`src/rtl/fetch_pkg.sv`:
```
// Shared types and constants for the instruction fetch stage.
package fetch_pkg;

    typedef enum logic [1:0] {
        ST_IDLE = 2'd0,
        ST_WAIT = 2'd1,
        ST_DROP = 2'd2
    } fetch_state_t;

    localparam logic [31:0] DEFAULT_RESET_PC = 32'h0000_0000;
    localparam int          INS_BYTES        = 4;

    typedef struct packed {
        logic [31:0] pc;
        logic [31:0] ins;
    } fetch_entry_t;

    function automatic logic [31:0] align_pc(input logic [31:0] a);
        return a & ~32'h3;
    endfunction

endpackage

```
`src/rtl/fetch_if.sv`:
```
// Fetch-stage bus: instruction-memory request/ack side plus core-facing valid/ready side.
interface fetch_if;
    logic        imem_req;
    logic [31:0] imem_addr;
    logic        imem_ack;
    logic [31:0] imem_data;
    logic        redirect;
    logic [31:0] redirect_pc;
    logic        ins_valid;
    logic [31:0] ins;
    logic [31:0] ins_pc;
    logic        ins_ready;

    modport master (
        output imem_req, imem_addr, ins_valid, ins, ins_pc,
        input  imem_ack, imem_data, redirect, redirect_pc, ins_ready
    );

    modport slave (
        input  imem_req, imem_addr, ins_valid, ins, ins_pc,
        output imem_ack, imem_data, redirect, redirect_pc, ins_ready
    );
endinterface

```
`src/rtl/fetch_fifo.sv`:
```
// Prefetch queue of {pc, ins} entries with synchronous flush and occupancy count.
module fetch_fifo
    import fetch_pkg::*;
#(
    parameter  int DEPTH = 2,
    localparam int AW    = $clog2(DEPTH),
    localparam int CW    = AW + 1
) (
    input  logic         clk,
    input  logic         rst,
    input  logic         flush,
    input  logic         push,
    input  fetch_entry_t push_data,
    input  logic         pop,
    output fetch_entry_t head,
    output logic         full,
    output logic         empty,
    output logic [CW-1:0] count
);
    fetch_entry_t  mem [DEPTH];
    logic [AW-1:0] rd_ptr, wr_ptr;
    logic          do_push, do_pop;

    assign empty   = (count == '0);
    assign full    = (count == CW'(DEPTH));
    assign do_push = push && !full;
    assign do_pop  = pop && !empty;
    assign head    = mem[rd_ptr];

    always_ff @(posedge clk or posedge rst) begin
        if (rst) begin
            rd_ptr <= '0;
            wr_ptr <= '0;
            count  <= '0;
            for (int i = 0; i < DEPTH; i++) mem[i] <= '0;
        end else if (flush) begin
            rd_ptr <= '0;
            wr_ptr <= '0;
            count  <= '0;
        end else begin
            if (do_push) begin
                mem[wr_ptr] <= push_data;
                wr_ptr      <= wr_ptr + 1'b1;
            end
            if (do_pop) rd_ptr <= rd_ptr + 1'b1;
            count <= count + CW'(do_push) - CW'(do_pop);
        end
    end
endmodule

```
`src/rtl/fetch_unit.sv`:
```
// Instruction fetch stage: sequential PC generation, imem req/ack, prefetch queue, redirect.
// Optional FETCH_PERF_EN adds saturating stall/flush counters.
module fetch_unit
    import fetch_pkg::*;
#(
    parameter logic [31:0] RESET_PC = DEFAULT_RESET_PC,
    parameter int          DEPTH    = 2
) (
    input  logic        clk,
    input  logic        rst,
    fetch_if.master     bus
`ifdef FETCH_PERF_EN
    ,
    output logic [31:0] stall_cnt,
    output logic [31:0] flush_cnt
`endif
);
    localparam int CW = $clog2(DEPTH) + 1;

    fetch_state_t  state;
    logic [31:0]   fetch_pc, next_pc, addr_q;
    logic          req_q;
    fetch_entry_t  head, push_data;
    logic          full, empty, push, pop, wait_credit;
    logic [CW-1:0] count;
    logic [CW:0]   occ_after;

    assign next_pc   = fetch_pc + 32'(INS_BYTES);
    assign push      = (state == ST_WAIT) && bus.imem_ack && !bus.redirect;
    assign pop       = !empty && bus.ins_ready && !bus.redirect;
    assign push_data = '{pc: fetch_pc, ins: bus.imem_data};

    // Occupancy after this cycle's push/pop decides whether the next request may go out at once.
    assign occ_after   = {1'b0, count} + (CW+1)'(1) - (CW+1)'(pop);
    assign wait_credit = occ_after < (CW+1)'(DEPTH);

    fetch_fifo #(.DEPTH(DEPTH)) u_fifo (
        .clk      (clk),
        .rst      (rst),
        .flush    (bus.redirect),
        .push     (push),
        .push_data(push_data),
        .pop      (pop),
        .head     (head),
        .full     (full),
        .empty    (empty),
        .count    (count)
    );

    always_ff @(posedge clk or posedge rst) begin
        if (rst) begin
            state    <= ST_IDLE;
            fetch_pc <= RESET_PC;
            req_q    <= 1'b0;
            addr_q   <= RESET_PC;
        end else if (bus.redirect) begin
            fetch_pc <= align_pc(bus.redirect_pc);
            // An ack landing with the redirect completes the old request, so nothing is left to drop.
            if (state != ST_IDLE) begin
                if (bus.imem_ack) begin
                    state <= ST_IDLE;
                    req_q <= 1'b0;
                end else begin
                    state <= ST_DROP;
                end
            end
        end else begin
            case (state)
                ST_IDLE: begin
                    if (!full) begin
                        req_q  <= 1'b1;
                        addr_q <= fetch_pc;
                        state  <= ST_WAIT;
                    end
                end
                ST_WAIT: begin
                    if (bus.imem_ack) begin
                        fetch_pc <= next_pc;
                        if (wait_credit) begin
                            addr_q <= next_pc;
                        end else begin
                            req_q <= 1'b0;
                            state <= ST_IDLE;
                        end
                    end
                end
                ST_DROP: begin
                    if (bus.imem_ack) begin
                        req_q <= 1'b0;
                        state <= ST_IDLE;
                    end
                end
                default: begin
                    req_q <= 1'b0;
                    state <= ST_IDLE;
                end
            endcase
        end
    end

    assign bus.imem_req  = req_q;
    assign bus.imem_addr = addr_q;
    assign bus.ins_valid = !empty;
    assign bus.ins       = head.ins;
    assign bus.ins_pc    = head.pc;

`ifdef FETCH_PERF_EN
    always_ff @(posedge clk or posedge rst) begin
        if (rst) begin
            stall_cnt <= '0;
            flush_cnt <= '0;
        end else begin
            if (bus.ins_ready && empty && stall_cnt != '1) stall_cnt <= stall_cnt + 32'd1;
            if (bus.redirect && flush_cnt != '1) flush_cnt <= flush_cnt + 32'd1;
        end
    end
`endif
endmodule

```
`src/flat_wrapper.sv`:
```
// flat-port wrapper written by rule: the top's interface ports become plain ports
module fetch_unit_flat import fetch_pkg::*;
#(
    parameter logic [31:0] RESET_PC = DEFAULT_RESET_PC,
    parameter int          DEPTH    = 2
)
  (clk, rst, bus_imem_req, bus_imem_addr, bus_ins_valid, bus_ins, bus_ins_pc, bus_imem_ack, bus_imem_data, bus_redirect, bus_redirect_pc, bus_ins_ready);
  fetch_if bus_i ();
  input  logic clk;
  input  logic rst;
  output wire logic [$bits(bus_i.imem_req)-1:0] bus_imem_req;
  output wire logic [$bits(bus_i.imem_addr)-1:0] bus_imem_addr;
  output wire logic [$bits(bus_i.ins_valid)-1:0] bus_ins_valid;
  output wire logic [$bits(bus_i.ins)-1:0] bus_ins;
  output wire logic [$bits(bus_i.ins_pc)-1:0] bus_ins_pc;
  input wire logic [$bits(bus_i.imem_ack)-1:0] bus_imem_ack;
  input wire logic [$bits(bus_i.imem_data)-1:0] bus_imem_data;
  input wire logic [$bits(bus_i.redirect)-1:0] bus_redirect;
  input wire logic [$bits(bus_i.redirect_pc)-1:0] bus_redirect_pc;
  input wire logic [$bits(bus_i.ins_ready)-1:0] bus_ins_ready;
  assign bus_imem_req = bus_i.imem_req;
  assign bus_imem_addr = bus_i.imem_addr;
  assign bus_ins_valid = bus_i.ins_valid;
  assign bus_ins = bus_i.ins;
  assign bus_ins_pc = bus_i.ins_pc;
  assign bus_i.imem_ack = bus_imem_ack;
  assign bus_i.imem_data = bus_imem_data;
  assign bus_i.redirect = bus_redirect;
  assign bus_i.redirect_pc = bus_redirect_pc;
  assign bus_i.ins_ready = bus_ins_ready;
  fetch_unit #(.RESET_PC(RESET_PC), .DEPTH(DEPTH)) u_core (.clk(clk), .rst(rst), .bus(bus_i));
endmodule
```
`config.mk`:
```
export PLATFORM = ihp-sg13g2
export DESIGN_NAME = fetch_unit_flat
export DESIGN_NICKNAME = d
export VERILOG_FILES = /design/src/rtl/fetch_pkg.sv /design/src/rtl/fetch_if.sv /design/src/rtl/fetch_fifo.sv /design/src/rtl/fetch_unit.sv /design/src/flat_wrapper.sv
export SDC_FILE = /design/constraint.sdc
export NUM_CORES = 1
export LEC_CHECK = 0
export BUFFER_PORTS_ARGS = -buffer_cell sg13g2_buf_1
export CAP_MARGIN = 40
export CORE_ASPECT_RATIO = 1.75
export CORE_MARGIN = 25
export CORE_UTILIZATION = 45
export CTS_CLUSTER_SIZE = 6
export DETAILED_ROUTE_END_ITERATION = 8
export GPL_TIMING_DRIVEN = 0
export PLACE_DENSITY = 0.76
export SYNTH_ARGS = -nofsm -noshare
export SYNTH_HDL_FRONTEND = slang
export SYNTH_SLANG_ARGS = --single-unit
```
`constraint.sdc`:
```
create_clock -name clk -period 6.6 [get_ports clk]
set_input_delay 1.32 -clock clk [delete_from_list [all_inputs] [get_ports clk]]
set_output_delay 1.32 -clock clk [all_outputs]
set_load 0.01 [all_outputs]
```
==> results of run 1 <==
-- final timing paths --
| path | slack, ns | from | cells after the start | to |
|---|---|---|---|---|
| max | 3.61 | u_core.u_fifo.rd_ptr$_DFFE_PP0P_ | 6 | bus_ins_pc[11] |
| min | 0.28 | u_core.bus.imem_addr[6]$_DFFE_PP0P_ | 2 | u_core.bus.imem_addr[6]$_DFFE_PP0P_ |
| max reg2reg | 4.60 | u_core.fetch_pc[7]$_DFFE_PP0P_ | 10 | u_core.bus.imem_addr[27]$_DFFE_PP0P_ |
| min reg2reg | 0.28 | u_core.bus.imem_addr[6]$_DFFE_PP0P_ | 2 | u_core.bus.imem_addr[6]$_DFFE_PP0P_ |
| max in group asynchronous | 4.61 | rst | 5 | u_core.u_fifo.mem[18]$_DFFE_PP0P_ |
| min in group asynchronous | 1.38 | rst | 3 | u_core.fetch_pc[28]$_DFFE_PP0P_ |
-- power by group through the flow --
stage	Sequential (mW)	Combinational (mW)	Clock, mW
2_1_floorplan	2.03	0.352	0
3_3_place_gp	2.05	0.543	0
3_5_place_dp	2.03	0.563	0
4_1_cts	2.02	0.570	1.09
5_1_grt	2.04	0.616	1.13
6_report	2.02	0.553	1.07
-- stage by stage --
stage	util	hold slack, ns	cell area [sq um]	setup WS (ns)	std cells
6_report	0.551	0.279	19900	3.61	1065
5_1_grt	0.551	0.303	19900	3.44	1065
4_1_cts	0.551	0.283	19900	3.55	1065
3_5_place_dp	0.509	0.275	18400	3.72	1015
3_3_place_gp	0.494	0.271	17800	0.622	939
2_1_floorplan	-	0.287	16700	1.83	781
-- routing by layer --
layer | track usage | vias to the layer above
Metal5 | 0 | -
Metal2 | 0.213 | 3103
Metal4 | 0.00271 | 0
Metal3 | 0.120 | 129
Metal1 | - | 3404
-- final cells by class --
cell class,instances,area (sq um)
repair buffers,234,1700
clock buffers,49,1500
clock inverters,1,5.44
fillers,1919,16200
flip-flops and latches,191,9360
tie cells,4,29.0
multi-input cells,493,6470
inverters,8,43.5
plain buffers,85,758
-- registers in the layout, summed over array words and instances, names as in the netlist --
name / flops
u_core.fetch_pc: 30
u_core.u_fifo.wr_ptr: 1
u_core.u_fifo.rd_ptr: 1
u_core.bus.imem_req: 1
u_core.bus.imem_addr: 30
u_core.u_fifo.mem: 124
u_core.state: 2
u_core.u_fifo.count: 2
-- Yosys cell counts, drive strengths merged (5+ instances only) --
library cell,count,area (sq um)
dfrbpq,191,9360
mux2,186,3370
buf,85,758
nand2,77,559
o21ai,68,617
xor2,48,697
nand3,29,263
nand4,19,207
xnor2,13,189
nor2,10,72.6
inv,8,43.5
nor4,8,120
nor3,7,85.3
a21oi,5,45.4
-- critical path, delay by kind of cell (launching register included) --
family | cells | cell delay, ns
buffers and inverters | 5 | 0.92
DFF | 1 | 0.17
muxes | 1 | 0.22
-- cells by family (layout without fill, tap and decap cells) --
logic type / count (synthesis) / in the layout / share of synthesized area
other cells: 1 / 4 / 0.000436
flops: 191 / 191 / 0.562
simple gates: 170 / 170 / 0.0913
buf+inv: 93 / 377 / 0.0482
xor+xnor: 61 / 61 / 0.0532
compound gates: 76 / 76 / 0.0418
mux: 186 / 186 / 0.203
==> impl_metrics.csv, run 1 <==
group,metric,value,unit
clock_tree,cts_setup_buffers,0,
detailed_routing,drt_iter0_markers,411,
pwr,p_per_area,183,mW/mm^2
clock_tree,clockRootBuffer,"buf_8",
critical_path,required,5.28,ns
sta,skew,0.00689,ns
die,taps,0,
grt,antenna_found_initial,0,
pwr,p_sw_frac,0.193,
synthesis,synth-seq-cells,191,
synthesis,syn-cell-area,0.0166,sq mm
pwr,seqPwrFrac,0.554,
sta,slew_viol_final,0,
detailed_routing,top_layer,"Metal4",
critical_path,worst_path_most_repeated_cell,"buf_1",
detailed_routing,viasPerCell,6.23,
detailed_routing,drt-wirelength-per-cell,33.7,microns
grt,grt_pass1_wl,54000,microns
run_status,violations,"max-fanout violations",
grt,grt_pass1_vias,7070,
die,coreArea,0.0360,sq mm
job,cap_viol_max_count,0,
clock_tree,cts_resized,0,
synthesis,syn_inst,778,
grt,grt_max_degree,17,
pwr,p_switching,704,uW
die,num_io_pins,167,
sta,finalHoldViolCount,0,
pwr,power,3.65,mW
finish,antenna_cells,0,
clock_tree,cts_buffers,49,
die,dieWidth,195,microns
grt,grtUsageTotal,0.0812,
critical_path,crit_path_end_kind,"primary output",
clock_tree,insertion_delay,0.37,ns
synthesis,yosysUniqueCellTypes,29,
finish,drive_gt1_frac,0.0808,
critical_path,cp_data_arrival_time,1.67,ns
sta,setup_viol,0,
pwr,combinationalPowerShare,0.152,
synthesis,seq_area_frac_synth,0.562,
pwr,p_int,2.94,mW
sta,period_needed,2.99,ns
clock_tree,cts_buffer_depth,3,
detailed_routing,drt-pass1-iter-count,5,
placed_design,dp.final_hpwl,28200,microns
min_path,hold_path_class,"flop to flop",
finish,final_cell_mix,"buf_1 (288), dfrbpq_1 (191), mux2_1 (186)",
pwr,ir_worst_vdd,2.74,mV
die,die-area,0.0595,sq mm
critical_path,crit_slowest_cell,"buf_1",
clock_tree,clkTransAtPathRegs,0.03,ns
sta,period_share,0.454,
clock_tree,tritoncts,"done",
detailed_routing,ant_nets,0,
sta,drv_fanout,1,
critical_path,worstPathCellList,"buf_1 -> buf_1 -> buf_1 -> buf_1 -> mux2_1 -> buf_1",
clock_tree,cts_sinks,191,
placed_design,gp_congestion,0.522,
finish,fin_nets,1135,
critical_path,critPathMaxFanout,8,
critical_path,critPathKind,"flop to primary output",
sta,max_slew_margin,0.808,
sta,fmax,0.334,GHz
sta,rsz0062_at_grt,"no",
clock_tree,cts_hold_buffers,0,
die,core.rowCount,66,
die,die_y,304,microns
run_status,status,"complete, but fails checks",
detailed_routing,metal3_length,15100,microns
critical_path,crit_path_start_kind,"flop",
die,initial_core_util,0.462,
detailed_routing,wl,35800,microns
synthesis,yosysWarningCount,1,
detailed_routing,drc,0,
pwr,leakagePower,1140,nW
clock_tree,cts.htree.levels,5,
critical_path,max_stage_delay,0.30,ns
synthesis,syn_avg_cell_area,21.4,sq um
placed_design,io_buffers,158,
pwr,pwr-share-clk,0.295,
detailed_routing,num_vias,6636,
grt,grt.overflow.total,0,
detailed_routing,wl_metal4,1840,microns
sta,worst_slew_pin_slew,0.482,ns
finish,syn2layout_area_growth,19.4,%
sta,fin_tns_setup,0,ns
synthesis,ys.flop_type,"dfrbpq_1",
finish,layout_commonest_cell,"buf_1",
detailed_routing,metal2_length,18900,microns
(Power assumes the default switching activity.)
==> inputs of run 2 (changes only) <==
clock period = 2.97 ns   (was 6.6 ns; I/O delays follow)
==> run 2 against run 1 <==
The run still ends with max-fanout violations unresolved; cell count up 0.19%; utilization barely moved; flip-flop and latch count did not move; critical path type unchanged; combinational power increased by 120%; hold slack gained 0.0024 ns; via count grew 1.5%; die area unchanged.
==> impl_metrics.csv, run 2 (synthesis results as in run 1) <==
group,metric,value,unit
critical_path,worstPathCellList,"buf_1 -> buf_1 -> buf_1 -> buf_1 -> mux2_1 -> buf_1",
sta,fmax,0.429,GHz
finish,fin_nets,1137,
critical_path,max_stage_delay,0.30,ns
pwr,combinationalPowerShare,0.152,
sta,drv_fanout,1,
critical_path,critPathLaunch,"u_core.u_fifo.rd_ptr$_DFFE_PP0P_",
clock_tree,cts_buffers,49,
sta,skew,0.00772,ns
critical_path,critPathMaxFanout,8,
critical_path,critPathKind,"flop to primary output",
finish,antenna_cells,0,
clock_tree,cts_setup_buffers,0,
finish,drive_gt1_frac,0.0815,
clock_tree,cts_hold_buffers,0,
min_path,hold_path_class,"flop to flop",
pwr,p_switching,1.57,mW
finish,top_register,"u_core.u_fifo.mem",
critical_path,crit_path_start_kind,"flop",
grt,grt_pass1_vias,6998,
placed_design,gp_congestion,0.516,
clock_tree,cts_resized,0,
critical_path,crit_slowest_cell,"buf_1",
critical_path,r2r_start,"u_core.fetch_pc[7]$_DFFE_PP0P_",
sta,period_share,0.786,
finish,fin_cells,1067,
detailed_routing,drt_iter0_markers,426,
clock_tree,cts_buffer_depth,3,
detailed_routing,viasPerCell,6.31,
min_path,whs_endpoint,"u_core.bus.imem_addr[29]$_DFFE_PP0P_",
sta,slew_viol_final,0,
sta,period_needed,2.33,ns
run_status,violations,"max-fanout violations",
pwr,pwr-share-clk,0.295,
critical_path,reg2reg_to,"u_core.bus.imem_addr[24]$_DFFE_PP0P_",
pwr,seqPwrFrac,0.553,
pwr,p_per_area,408,mW/mm^2
clock_tree,clkTransAtPathRegs,0.03,ns
critical_path,ff2ff_path_depth,10,
detailed_routing,drt-wirelength-per-cell,33.4,microns
clock_tree,insertion_delay,0.37,ns
detailed_routing,num_vias,6735,
run_status,status,"complete, but fails checks",
grt,grtUsageTotal,0.0798,
pwr,ir_worst_vdd,3.94,mV
finish,largest_reg_flops,124,
die,taps,0,
min_path,min_delay_path_depth,2,
finish,layout_commonest_cell,"buf_1",
clock_tree,cts_sinks,191,
die,num_io_pins,167,
finish,final_cell_mix,"buf_1 (290), dfrbpq_1 (191), mux2_1 (186)",
critical_path,cp_data_arrival_time,1.74,ns
grt,grt_pass1_wl,53300,microns
job,cap_viol_max_count,0,
sta,fin_tns_setup,0,ns
critical_path,crit_path_end_kind,"primary output",
sta,finalHoldViolCount,0,
die,dieWidth,195,microns
placed_design,io_buffers,158,
sta,worst_slew_pin_slew,0.511,ns
placed_design,dp.cells,1017,
die,coreArea,0.0360,sq mm
grt,grt_max_degree,17,
min_path,min_from,"u_core.bus.imem_addr[29]$_DFFE_PP0P_",
detailed_routing,ant_nets,0,
die,initial_core_util,0.462,
critical_path,worst_path_most_repeated_cell,"buf_1",
die,die-area,0.0595,sq mm
placed_design,dp.final_hpwl,28000,microns
clock_tree,clockRootBuffer,"buf_8",
finish,syn2layout_area_growth,19.5,%
sta,setup_viol,0,
pwr,p_sw_frac,0.194,
detailed_routing,drc,0,
sta,rsz0062_at_grt,"no",
sta,max_slew_margin,0.796,
die,core.rowCount,66,
critical_path,required,2.38,ns
grt,antenna_found_initial,0,
clock_tree,cts.htree.levels,5,
die,die_y,304,microns
clock_tree,tritoncts,"done",
detailed_routing,drt-pass1-iter-count,5,
detailed_routing,wl,35700,microns
critical_path,ff2ff_setup_slack,0.93,ns
pwr,leakagePower,1150,nW
pwr,p_int,6.54,mW
grt,grt.overflow.total,0,
-- run 2: routing by layer --
layer	up-vias	share of wire	GRT usage	wire length, microns
Metal1	3413	-	-	-
Metal2	3181	0.56	0.214	20000
Metal3	141	0.42	0.115	14900
Metal4	0	0.023	0.00103	828
Metal5	-	0	0	0
-- run 2: power groups by stage --
stage | sequential, mW | combinational, mW | clock [mW]
after global routing | 4.52 | 1.37 | 2.52
after global placement | 4.51 | 1.21 | 0
final | 4.48 | 1.23 | 2.40
after CTS | 4.48 | 1.27 | 2.41
after detailed placement | 4.52 | 1.25 | 0
after floorplan | 4.49 | 0.783 | 0
-- run 2: cell type report --
cell class | instances | area [sq um]
inverters | 8 | 45.4
tie cells | 4 | 29.0
multi-input cells | 493 | 6470
clock buffers | 49 | 1500
flip-flops and latches | 191 | 9360
plain buffers | 85 | 758
repair buffers | 236 | 1710
fillers | 1854 | 16200
clock inverters | 1 | 5.44
-- run 2: per-stage QoR --
step                hold WS, ns  area (sq um)  utilization  worst slack (ns)  power (mW)
floorplan                 0.287         16700            -             0.522        5.27
global placement          0.271         17800        0.494            -0.121        5.72
detailed placement        0.276         18400        0.510             0.819        5.77
CTS                       0.283         19900        0.552             0.546        8.16
global route              0.296         19900        0.552             0.457        8.42
finish                    0.281         19900        0.552             0.637        8.11
-- run 2: worst max-delay path: cells and delay by family, from the launching register on --
| family | cells | cell delay (ns) |
|---|---|---|
| buffers and inverters | 5 | 0.97 |
| multiplexers | 1 | 0.23 |
| flip-flops | 1 | 0.17 |
-- run 2: how the worst max path moves through the flow --
stage	slack, ns	endpoint	depth (start not counted)
final	0.64	bus_ins_pc[11]	6
after global routing	0.46	bus_ins_pc[13]	6
after CTS	0.55	bus_ins_pc[11]	6
after detailed placement	0.82	u_core.u_fifo.mem[56]$_DFFE_PP0P_	7
after global placement	-0.12	u_core.u_fifo.mem[46]$_DFFE_PP0P_	2
after floorplan	0.52	u_core.bus.imem_addr[10]$_DFFE_PP0P_	1
==> inputs of run 3 (changes only) <==
PLACE_DENSITY = 0.78   (was 0.76)
clock period = 1.88 ns   (was 2.97 ns; I/O delays follow)
==> run 3 against run 2 <==
The run still ends with max-fanout violations unresolved; global-route usage increased by 0.10 points; largest power group unchanged; setup slack lost 0.56 ns; largest cell class unchanged; utilization rose by 0.40 points; wire length rose by 1.9%; via count about the same; sequential share of layout area fell by 0.34 points.
==> impl_metrics.csv, run 3 (synthesis results as in run 1) <==
group,metric,value,unit
finish,design_area,0.0200,sq mm
sta,slew_viol_final,0,
placed_design,io_buffers,158,
clock_tree,clockRootBuffer,"buf_8",
grt,grt.overflow.total,0,
sta,worst_slew_pin_slew,0.460,ns
detailed_routing,wl,36400,microns
clock_tree,insertion_delay,0.37,ns
run_status,status,"complete, but fails checks",
critical_path,required,2.12,ns
pwr,ir_worst_vdd,9.05,mV
die,initial_core_util,0.462,
finish,top_register,"u_core.u_fifo.mem",
run_status,violations,"max-fanout violations",
finish,drive_gt1_frac,0.103,
min_path,hold_path_class,"primary input to flop",
detailed_routing,wl_metal4,1190,microns
critical_path,crit_path_start_kind,"flop",
critical_path,cp_data_arrival_time,2.04,ns
grt,grt_max_degree,17,
finish,final_cell_mix,"buf_1 (272), dfrbpq_1 (191), mux2_1 (186)",
placed_design,post-place-ws,-0.152,ns
finish,layout_commonest_cell,"buf_1",
grt,grt_pass1_wl,53800,microns
die,dieWidth,195,microns
detailed_routing,metal3_length,15100,microns
die,num_io_pins,167,
sta,hold_slack,0.129,ns
detailed_routing,drt_iter0_markers,451,
sta,max_slew_margin,0.816,
critical_path,critical_path_buf_inv_count,2,
detailed_routing,viasPerCell,6.29,
clock_tree,tritoncts,"done",
critical_path,path_delay_family,"simple AND/OR/NAND/NOR gates",
detailed_routing,drt-pass1-iter-count,4,
finish,antenna_cells,0,
detailed_routing,ant_nets,0,
die,core.rowCount,66,
finish,largest_reg_flops,124,
critical_path,critPathKind,"flop to flop",
pwr,p_per_area,641,mW/mm^2
finish,syn2layout_area_growth,20.4,%
placed_design,dp.final_hpwl,28300,microns
pwr,power,12.8,mW
clock_tree,cts.htree.levels,5,
detailed_routing,metal2_length,20100,microns
clock_tree,clkTransAtPathRegs,0.03,ns
die,taps,0,
critical_path,max_stage_delay,0.45,ns
critical_path,worstPathCellList,"buf_4 -> buf_1 -> nand4_1 -> nor4_2 -> nand3_1 -> xor2_1 -> o21ai_1",
grt,antenna_found_initial,0,
clock_tree,cts_hold_buffers,0,
die,die_y,304,microns
placed_design,dpl_cell_area,0.0184,sq mm
pwr,leakagePower,1140,nW
detailed_routing,num_vias,6736,
sta,finalHoldViolCount,0,
detailed_routing,drc,0,
sta,fmax,0.556,GHz
job,cap_viol_max_count,0,
sta,period_needed,1.80,ns
grt,grt_pass1_vias,6967,
grt,grtUsageTotal,0.0808,
die,die-area,0.0595,sq mm
clock_tree,cts_sinks,191,
sta,period_share,0.957,
critical_path,crit_path_end_kind,"flop",
critical_path,crit_slowest_cell,"nor4_2",
clock_tree,cts_buffer_depth,3,
placed_design,gp_congestion,0.523,
sta,setup_viol,0,
sta,skew,0.00655,ns
die,coreArea,0.0360,sq mm
critical_path,critPathMaxFanout,8,
clock_tree,cts_buffers,49,
sta,rsz0062_at_grt,"no",
sta,layout_setup_ws,0.0814,ns
finish,fin_nets,1141,
sta,drv_fanout,1,
detailed_routing,drt-wirelength-per-cell,33.9,microns
finish,finish.utilization,0.556,
-- run 3: changes by cell type in the layout (fill, tap and decap cells not counted), sizes merged --
cell  change
buf       +4
-- run 3: cell type report --
type	instances	area [sq um]
tie	4	29.0
clock buffer	49	1500
buffer	85	767
multi-input combinational	493	6480
clock inverter	1	5.44
timing repair buffer	240	1840
inverter	8	49.0
fill	1901	16000
sequential	191	9360
-- run 3: timing repair --
action | CTS | global route
pin swaps | 2 | 2
setup endpoints to repair | 64 | 144
resized for setup | 13 | 13
setup buffers | 3 | 1
-- run 3: through the flow --
| stage | TNS, ns | instances |
|---|---|---|
| global placement | -2.35 | 939 |
| detailed placement | -1.70 | 1017 |
| floorplan | 0 | 781 |
| global route | 0 | 1071 |
| CTS | 0 | 1070 |
| finish | 0 | 1071 |
-- run 3: layer usage --
layer   track usage  vias up  share of wire
Metal1            -     3418              -
Metal2        0.216     3194           0.55
Metal3        0.116      124           0.41
Metal4      0.00264        0          0.033
Metal5            0        -              0
-- run 3: final timing paths --
| kind | end | cells after the start | from | slack, ns |
|---|---|---|---|---|
| worst max-delay path | u_core.bus.imem_addr[27]$_DFFE_PP0P_ | 7 | u_core.fetch_pc[11]$_DFFE_PP0P_ | 0.08 |
| worst min-delay path | u_core.state[1]$_DFFE_PP0P_ | 2 | bus_imem_ack | 0.13 |
| worst max register to register | u_core.bus.imem_addr[27]$_DFFE_PP0P_ | 7 | u_core.fetch_pc[11]$_DFFE_PP0P_ | 0.08 |
| worst min register to register | u_core.bus.imem_addr[4]$_DFFE_PP0P_ | 2 | u_core.bus.imem_addr[4]$_DFFE_PP0P_ | 0.28 |
| max in group asynchronous | u_core.u_fifo.mem[14]$_DFFE_PP0P_ | 6 | rst | 0.58 |
| min in group asynchronous | u_core.state[1]$_DFFE_PP0P_ | 3 | rst | 0.38 |
-- run 3: power breakdown --
part           total [mW]  switching (mW)  internal, mW
Combinational        1.96           0.940          1.02
Clock                3.79            1.27          2.53
Sequential           7.08           0.294          6.78
Total                12.8            2.50          10.3
